--- config.mk ---
export PLATFORM = asap7
export DESIGN_NAME = arith_digit_serial_unit
export DESIGN_NICKNAME = d
export VERILOG_FILES = /design/src/rtl/arith_digit_serial_unit.sv
export SDC_FILE = /design/constraint.sdc
export NUM_CORES = 1
export LEC_CHECK = 0
export BUFFER_PORTS_ARGS = -buffer_cell BUFx2_ASAP7_75t_R
export CORE_MARGIN = 2.5
export CORE_UTILIZATION = 30
export CORNER = WC
export CTS_CLUSTER_SIZE = 10
export DETAILED_ROUTE_END_ITERATION = 8
export GPL_TIMING_DRIVEN = 0
export SLEW_MARGIN = 0
export SYNTH_ARGS = -nofsm -noshare
export SYNTH_HDL_FRONTEND = slang
export SYNTH_SLANG_ARGS = --single-unit
--- constraint.sdc ---
# times in ps, capacitances in fF
create_clock -name clk -period 610 [get_ports clk]
set_input_delay 30.5 -clock clk [delete_from_list [all_inputs] [get_ports clk]]
set_output_delay 30.5 -clock clk [all_outputs]
set_load 5 [all_outputs]
--- src/rtl/arith_digit_serial_unit.sv ---
// arith_digit_serial_unit
// Digit-serial arithmetic unit. WIDTH-bit operands are added DIGIT bits per
// clock through one DIGIT-wide carry chain, LSB first, with the carry held in
// a register between digits. Every op is reduced at capture time to
// A + b' + c0, so the datapath only ever adds.
// Optional build macro: ARITH_SAT_EN clamps signed overflow to the signed
// max/min for the arithmetic ops (MOV and illegal are never clamped).
module arith_digit_serial_unit #(
    parameter int WIDTH = 32,
    parameter int DIGIT = 4
) (
    input  logic             clk,
    input  logic             rst_n,
    input  logic             in_valid,
    output logic             in_ready,
    input  logic [WIDTH-1:0] a,
    input  logic [WIDTH-1:0] b,
    input  logic             cin,
    input  logic [2:0]       opsel,
    output logic             out_valid,
    input  logic             out_ready,
    output logic [WIDTH-1:0] result,
    output logic             cout,
    output logic             ovf,
    output logic             zero,
    output logic             neg,
    output logic             err
);

    localparam int NDIG = WIDTH / DIGIT;
    localparam int CW   = (NDIG > 1) ? $clog2(NDIG) : 1;

    localparam logic [2:0] OP_ADD    = 3'd0;
    localparam logic [2:0] OP_SUBWB  = 3'd1;
    localparam logic [2:0] OP_MOV    = 3'd2;
    localparam logic [2:0] OP_SUB    = 3'd3;
    localparam logic [2:0] OP_INC    = 3'd4;
    localparam logic [2:0] OP_DEC    = 3'd5;
    localparam logic [2:0] OP_ADDINC = 3'd6;
    localparam logic [2:0] OP_ILL    = 3'd7;

    typedef enum logic [1:0] {
        S_IDLE,
        S_RUN,
        S_DONE
    } state_t;

    state_t           state;
    state_t           state_nxt;

    logic [WIDTH-1:0] a_sh;
    logic [WIDTH-1:0] b_sh;
    logic [WIDTH-1:0] res_sh;
    logic             carry;
    logic [CW-1:0]    cnt;
    logic [2:0]       op_r;

    logic [WIDTH-1:0] b_eff;
    logic             c0_eff;
    logic             accept;
    logic             last_digit;
    logic [DIGIT:0]   dsum;
    logic             msb_cin;
    logic [WIDTH-1:0] res_shift;
    logic [WIDTH-1:0] res_final;
    logic             cout_final;
    logic             ovf_final;

    logic             cout_r;
    logic             ovf_r;
    logic             zero_r;
    logic             neg_r;
    logic             err_r;

    assign accept     = (state == S_IDLE) && in_valid;
    assign last_digit = (cnt == CW'(NDIG - 1));

    // Reduce every op to an addend b' and a carry-in c0 for A + b' + c0
    always_comb begin
        b_eff  = '0;
        c0_eff = 1'b0;
        case (opsel)
            OP_ADD:    begin b_eff = b;    c0_eff = cin;  end
            OP_SUBWB:  begin b_eff = ~b;   c0_eff = ~cin; end
            OP_MOV:    begin b_eff = '0;   c0_eff = 1'b0; end
            OP_SUB:    begin b_eff = ~b;   c0_eff = 1'b1; end
            OP_INC:    begin b_eff = '0;   c0_eff = 1'b1; end
            OP_DEC:    begin b_eff = '1;   c0_eff = 1'b0; end
            OP_ADDINC: begin b_eff = b;    c0_eff = 1'b1; end
            default:   begin b_eff = '0;   c0_eff = 1'b0; end
        endcase
    end

    // One digit of the carry chain plus the carry into the digit's top bit
    always_comb begin
        dsum    = {1'b0, a_sh[DIGIT-1:0]} + {1'b0, b_sh[DIGIT-1:0]}
                + {{DIGIT{1'b0}}, carry};
        msb_cin = a_sh[DIGIT-1] ^ b_sh[DIGIT-1] ^ dsum[DIGIT-1];
    end

    // New digits enter the result register from the top, so after the last
    // digit the LSB digit has reached bit 0
    generate
        if (DIGIT == WIDTH) begin : g_single_digit
            assign res_shift = dsum[DIGIT-1:0];
        end else begin : g_multi_digit
            assign res_shift = {dsum[DIGIT-1:0], res_sh[WIDTH-1:DIGIT]};
        end
    endgenerate

    // Final result and flags as they will be latched on the last digit
    always_comb begin
        res_final  = res_shift;
        cout_final = dsum[DIGIT];
        ovf_final  = msb_cin ^ dsum[DIGIT];
        if (op_r == OP_ILL) begin
            res_final  = '0;
            cout_final = 1'b0;
            ovf_final  = 1'b0;
        end else if (op_r == OP_MOV) begin
            cout_final = 1'b0;
            ovf_final  = 1'b0;
        end
`ifdef ARITH_SAT_EN
        else if (ovf_final) begin
            res_final = res_shift[WIDTH-1] ? {1'b0, {(WIDTH-1){1'b1}}}
                                           : {1'b1, {(WIDTH-1){1'b0}}};
        end
`endif
    end

    // State register
    always_ff @(posedge clk or negedge rst_n) begin
        if (!rst_n) begin
            state <= S_IDLE;
        end else begin
            state <= state_nxt;
        end
    end

    // Next-state logic: capture, run NDIG digits, hold until consumed
    always_comb begin
        state_nxt = state;
        case (state)
            S_IDLE:  if (in_valid)   state_nxt = S_RUN;
            S_RUN:   if (last_digit) state_nxt = S_DONE;
            S_DONE:  if (out_ready)  state_nxt = S_IDLE;
            default: state_nxt = S_IDLE;
        endcase
    end

    // Handshake outputs decoded from the state
    always_comb begin
        in_ready  = (state == S_IDLE);
        out_valid = (state == S_DONE);
    end

    // Datapath: capture operands on accept, then shift one digit per cycle
    always_ff @(posedge clk or negedge rst_n) begin
        if (!rst_n) begin
            a_sh   <= '0;
            b_sh   <= '0;
            res_sh <= '0;
            carry  <= 1'b0;
            cnt    <= '0;
            op_r   <= '0;
            cout_r <= 1'b0;
            ovf_r  <= 1'b0;
            zero_r <= 1'b0;
            neg_r  <= 1'b0;
            err_r  <= 1'b0;
        end else if (accept) begin
            a_sh  <= a;
            b_sh  <= b_eff;
            carry <= c0_eff;
            cnt   <= '0;
            op_r  <= opsel;
        end else if (state == S_RUN) begin
            a_sh  <= a_sh >> DIGIT;
            b_sh  <= b_sh >> DIGIT;
            carry <= dsum[DIGIT];
            cnt   <= cnt + CW'(1);
            if (last_digit) begin
                res_sh <= res_final;
                cout_r <= cout_final;
                ovf_r  <= ovf_final;
                zero_r <= (res_final == '0);
                neg_r  <= res_final[WIDTH-1];
                err_r  <= (op_r == OP_ILL);
            end else begin
                res_sh <= res_shift;
            end
        end
    end

    assign result = res_sh;
    assign cout   = cout_r;
    assign ovf    = ovf_r;
    assign zero   = zero_r;
    assign neg    = neg_r;
    assign err    = err_r;

endmodule

==> qor.yml, run 1 <==
routing:
  vias_per_cell: 6.48
  drt_first_pass_iters: 4
  drt_wl_total_um: 2150
  wl_per_cell_um: 2.14
  vias: 6522
  drtIter0Drc: 145
  drtAntennaViolNets: 0
  drcViolationCount: 0
synth:
  synthArstFlopShare: 1.00
  synth.distinct_cells: 36
  yosysTopAreaCellShare: 0.506
  yosysSeqAreaShare: 0.506
  avgSynthCellArea_sq_um: 0.157
  synth_top_cell_by_area: "DFFASRHQNx1"
  dominantRegCellSynth: "DFFASRHQNx1"
  yosys-top-cells-area: "DFFASRHQNx1, OAI22x1, AO21x1"
  yosys_register_bits: 110
  yosys_warnings: 1
  synth_most_common_cell: "DFFASRHQNx1"
  postSynthCellCount: 523
  synthesis.area_sq_um: 82.3
  synth_common_cells: "DFFASRHQNx1, INVx1, AO21x1"
floorplanning:
  dieWidth_um: 21.6
  io_pins: 111
  die_h_um: 21.6
  rows: 60
  fp.dieArea_sq_um: 465
  coreArea_sq_um: 268
  start_util: 0.308
sta:
  tns_ps: 0
  fin_crit_ps: 576
  worst_pin_slew_ps: 133
  clock.fmax_mhz: 1740
  fin_crit_sh: 0.944
  setup-violations-final: 0
  finalHoldViolCount: 0
  rsz0062_at_grt: "no"
  fin_skew_ps: 9.66
  holdWs_ps: 6.29
  relSlewSlack: 0.583
  drv_slew: 0
worst_setup_path:
  r2r_slack_ps: 34
  cp-end-kind: "flip-flop"
  cp-start-kind: "flip-flop"
  critPathKind: "flip-flop to flip-flop"
  critical_path.max_stage_delay_ps: 121
  startpoint: "a_sh[0]"
  crit_buf_inv: 1
  worst_ep_required_time_ps: 684
  cpMaxStageDelayCell: "DFFASRHQNx1"
  crit_family: "simple AND/OR/NAND/NOR gates"
  r2r-start: "a_sh[0]"
  r2r_cells: 8
  path_cells: "FAx1 -> FAx1 -> AND4x1 -> AND5x1 -> AND4x1 -> AO21x1 -> OA211x2 -> BUFx6f"
  arrival_ps: 649
  worstPathMaxFanout: 2
  timing.rr.end: "zero"
clock_network:
  clock_sink_count: 110
  cts_made_buffers: 9
  clk_pin_slew_worst_paths_ps: 50
  cts_tree: "built"
  cts.htree.levels: 3
  worstSkewPairLatency_ps: 103
  clockBufferDepth: 2
  cts-root-buf: "BUFx4"
finish:
  antennaDiodeCount: 0
  fill_cells: 1344
  syn_to_final_growth_pct: 34.7
  fin_area_sq_um: 111
  final_cells: 1007
  drive_above_1_share: 0.402
  fin_nets: 957
worst_hold_path:
  hp-class: "input pin to flip-flop"
  min-delay-start: "a[5]"
  min_path_cells: 4
  min_to: "a_sh[5]"
run:
  maxCapViolations: 0
power:
  pwr_density_cell_mw_per_mm2: 8480
  power_leakage_nw: 1000
  finalPower_w: 0.000940
  vdd_drop_max_uv: 2760
grt:
  grt_max_degree: 49
  grt_usage: 0.0564
  grt.overflow.total: 0
  grt_pass1_vias: 6026
  grt_pass1_wl_um: 3320
placement:
  placed_area_sq_um: 99.5
  hpwl_um: 1600
  dp_cells: 863
  gp_congestion: 0.514
  port_buffers: 109
run_status:
  status: "finished clean"
-- area by class of cell --
class	instances	area, sq um	area share
buffer	41	3.57	0.0322
clock buffer	10	1.12	0.0101
clock inverter	5	0.904	0.00815
inverter	79	3.50	0.0316
multi-input combinational	292	33.5	0.302
sequential	110	41.7	0.376
tap	120	3.50	0.0316
tie	110	4.81	0.0434
timing repair buffer	240	18.3	0.165
-- how the worst max path moves through the flow --
stage	end	cells past startpoint	slack, ps
5_1_grt	zero	8	15
2_1_floorplan	zero	8	54
3_3_place_gp	zero	8	23
6_report	zero	8	34
3_5_place_dp	zero	8	23
4_1_cts	zero	8	13
-- metrics by stage --
stage / setup slack (ps) / utilization
finish: 34.5 / 0.414
global placement: 23.1 / 0.368
CTS: 12.9 / 0.413
detailed placement: 22.8 / 0.372
global route: 14.9 / 0.414
floorplan: 53.6 / -
-- worst min-delay path: cells and delay by family --
family	cells	cell delay, ps
buffers and inverters	2	49
AO/OA/AOI/OAI	2	56
-- report_power, final --
group / internal [W] / switching (W)
sequential: 0.000271 / 0.0000659
clock: 0.0000306 / 0.0000580
combinational: 0.000236 / 0.000278
total: 0.000537 / 0.000402
-- routing by layer --
| metal | routed length, um | vias up | share of wire | GRT usage |
|---|---|---|---|---|
| M4 | 205 | 84 | 0.095 | 0.0215 |
| M1 | - | 2454 | - | - |
| M5 | 116 | 0 | 0.054 | 0.0201 |
| M3 | 993 | 352 | 0.46 | 0.107 |
| M6 | 0 | 0 | 0 | 0 |
| M2 | 835 | 3632 | 0.39 | 0.127 |
| M7 | 0 | - | 0 | 0 |
-- registers in the layout, summed over array words and instances (netlist names) --
signal,cells
a_sh,32
b_sh,32
result,32
cnt,3
op_r,3
state,2
carry,1
cout,1
err,1
neg,1
ovf,1
zero,1
-- kinds of logic after synthesis --
| group | after synthesis | synth area share |
|---|---|---|
| AO/OA/AOI/OAI | 207 | 0.296 |
| adder cells (fa/ha/maj) | 6 | 0.0113 |
| flip-flops | 110 | 0.506 |
| other | 1 | 0.000531 |
| buffers and inverters | 120 | 0.0859 |
| AND/OR/NAND/NOR | 71 | 0.0836 |
| XOR/XNOR | 8 | 0.0158 |
-- timing repair --
| action | in CTS | in global routing |
|---|---|---|
| resized for setup | 0 | 0 |
| setup buffers | 0 | 3 |
| hold buffers | 123 | 3 |
| endpoints found under the hold margin | 173 | 3 |
| setup endpoints to repair | 0 | 1 |
-- cells in the final DEF, fill, tap and decap left out, drive strengths merged, types with 3 or more instances in the layout --
cell type and n:
BUF 291, DFFASRHQN 110, TIEHI 110, INV 82, AO21 63, OAI22 59, NAND2 34, OA211 29
AO32 26, NOR2 16, OA21 8, OAI21 7, AND4 7, AO221 6, XNOR2 6, AOI211 4
MAJ 4, AO22 4, AND2 4, OR3 4, AND3 3
(Power assumes the default switching activity.)
==> run 2: changes to the inputs <==
--- a/config.mk
+++ b/config.mk
@@ -12,6 +12,7 @@
 export CTS_CLUSTER_SIZE = 10
 export DETAILED_ROUTE_END_ITERATION = 8
 export GPL_TIMING_DRIVEN = 0
+export PLACE_DENSITY = 0.5
 export SLEW_MARGIN = 0
 export SYNTH_ARGS = -nofsm -noshare
 export SYNTH_HDL_FRONTEND = slang
==> run 2 against run 1 <==
Against the previous run: sequential power hardly changed; clock skew shrank 0.98 ps; first-iteration DRC count decreased by 7.6%; via count grew 1.2%; wire length is 2.6% higher; critical path depth unchanged; largest cell class unchanged.
==> qor.yml, run 2 (synthesis results as in run 1) <==
worst_setup_path:
  cp-start-kind: "flip-flop"  # unchanged
  worstPathMaxFanout: 2  # unchanged
  worst_ep_required_time_ps: 685  # was 684 ps
  startpoint: "a_sh[0]"  # unchanged
  arrival_ps: 659  # was 649 ps
  r2r-start: "a_sh[0]"  # unchanged
  critPathKind: "flip-flop to flip-flop"  # unchanged
  cp-end-kind: "flip-flop"  # unchanged
floorplanning:
  start_util: 0.308  # unchanged
  fp.dieArea_sq_um: 465  # unchanged
  coreArea_sq_um: 268  # unchanged
  dieWidth_um: 21.6  # unchanged
  io_pins: 111  # unchanged
  rows: 60  # unchanged
  die_h_um: 21.6  # unchanged
sta:
  setup-violations-final: 0  # unchanged
  finalHoldViolCount: 0  # unchanged
  setup_slack_ps: 25.8  # was 34.5 ps
  tns_ps: 0  # unchanged
  relSlewSlack: 0.366  # was 0.583
  fin_crit_sh: 0.958  # was 0.944
  fin_crit_ps: 584  # was 576 ps
  drv_slew: 0  # unchanged
  fin_skew_ps: 8.68  # was 9.66 ps
  clock.fmax_mhz: 1710  # was 1740 MHz
  worst_pin_slew_ps: 203  # was 133 ps
  rsz0062_at_grt: "no"  # unchanged
routing:
  route.m4.wl_um: 174  # was 205 um
  drcViolationCount: 0  # unchanged
  drt_first_pass_iters: 3  # was 4
  drtIter0Drc: 134  # was 145
  drt_wl_total_um: 2210  # was 2150 um
  vias_per_cell: 6.58  # was 6.48
  wl_per_cell_um: 2.20  # was 2.14 um
  m3_length_um: 1050  # was 993 um
  vias: 6602  # was 6522
  drtAntennaViolNets: 0  # unchanged
  wl_m2_um: 875  # was 835 um
finish:
  multiInputGateArea_sq_um: 33.5  # unchanged
  drive_above_1_share: 0.400  # was 0.402
  final_common_cell: "BUFx2"  # unchanged
  syn_to_final_growth_pct: 33.9  # was 34.7%
  layout_common_cells: "BUFx2, DFFASRHQNx1, TIEHIx1"  # unchanged
  regArea_sq_um: 41.7  # unchanged
  fin_nets: 954  # was 957
  fill_cells: 1357  # was 1344
  antennaDiodeCount: 0  # unchanged
worst_hold_path:
  min-delay-start: "a[15]"  # was a[5]
  hp-class: "input pin to flip-flop"  # unchanged
placement:
  hpwl_um: 1670  # was 1600 um
  dp_slack_ps: 14.2  # was 22.8 ps
  gp_congestion: 0.517  # was 0.514
  port_buffers: 109  # unchanged
clock_network:
  clock_sink_count: 110  # unchanged
  clk_pin_slew_worst_paths_ps: 51  # was 50 ps
  cts_tree: "built"  # unchanged
  cts_made_buffers: 9  # unchanged
  clockBufferDepth: 2  # unchanged
  worstSkewPairLatency_ps: 101  # was 103 ps
  cts.htree.levels: 3  # unchanged
  cts-root-buf: "BUFx4"  # unchanged
grt:
  grt_pass1_vias: 6202  # was 6026
  grt_usage: 0.0568  # was 0.0564
  grt_max_degree: 45  # was 49
  grt_pass1_wl_um: 3360  # was 3320 um
  grt.overflow.total: 0  # unchanged
power:
  vdd_drop_max_uv: 2820  # was 2760 uV
  pwr_density_cell_mw_per_mm2: 8500  # was 8480 mW/mm^2
  power_leakage_nw: 995  # was 1000 nW
run:
  maxCapViolations: 0  # unchanged
run_status:
  status: "finished clean"  # unchanged
run 2: cell count changes in the layout (fill, tap and decap cells not counted), sizes merged:
cell / before / now
BUF: 291 / 287
INV: 82 / 84
CKINVDC: 2 / 1
run 2: stage by stage:
| step | instances | hold WS [ps] | total power, W | util | instance area (sq um) |
|---|---|---|---|---|---|
| after floorplan | 632 | 2.25 | 0.000746 | - | 87.1 |
| after global placement | 861 | 71.5 | 0.000842 | 0.368 | 98.5 |
| after detailed placement | 863 | 50.2 | 0.000848 | 0.371 | 99.3 |
| after CTS | 997 | 0.224 | 0.000940 | 0.410 | 110 |
| after global routing | 1004 | 0.195 | 0.000978 | 0.412 | 110 |
| final | 1004 | 2.88 | 0.000937 | 0.412 | 110 |
run 2: repair_timing:
| item | 4_1_cts | 5_1_grt |
|---|---|---|
| resized for setup | 0 | 0 |
| setup buffers | 0 | 2 |
| hold buffers | 119 | 5 |
| hold endpoints to repair | 131 | 5 |
| endpoints found under the setup margin | 0 | 1 |
run 2: area by class of cell:
type,count,share of cell area
clock buffer,9,0.00833
tie,110,0.0437
multi-input combinational,292,0.304
clock inverter,6,0.00701
inverter,79,0.0317
timing repair buffer,237,0.163
sequential,110,0.378
buffer,41,0.0324
tap,120,0.0317
run 2: critical path, stage by stage, from the launching register on:
cell and delay, ps:
DFFASRHQNx1 123, FAx1 68, FAx1 106, AND4x1 57, AND5x1 62, AND4x1 50, AO21x1 29, OA211x2 40
BUFx6f 23
run 2: report_power, final:
group          switching, W  leakage, nW  internal, W
combinational      0.000280          725     0.000235
clock             0.0000580         24.2    0.0000258
sequential        0.0000666          246     0.000271
total              0.000405          995     0.000531
run 2: path summary, 6_finish.rpt:
check                           end  cells past startpoint  slack [ps]
max                            zero                      8          26
min                        a_sh[15]                      4           3
max reg2reg                    zero                      8          26
min reg2reg                b_sh[22]                      1          82
max in group asynchronous  b_sh[31]                      5         490
min in group asynchronous  a_sh[22]                      5          10
run 2: layer usage:
| layer | GRT usage | up-vias | part of all wire |
|---|---|---|---|
| M7 | 0 | - | 0 |
| M6 | 0 | 0 | 0 |
| M5 | 0.0175 | 0 | 0.047 |
| M4 | 0.0178 | 94 | 0.079 |
| M3 | 0.114 | 372 | 0.48 |
| M2 | 0.128 | 3689 | 0.40 |
| M1 | - | 2447 | - |
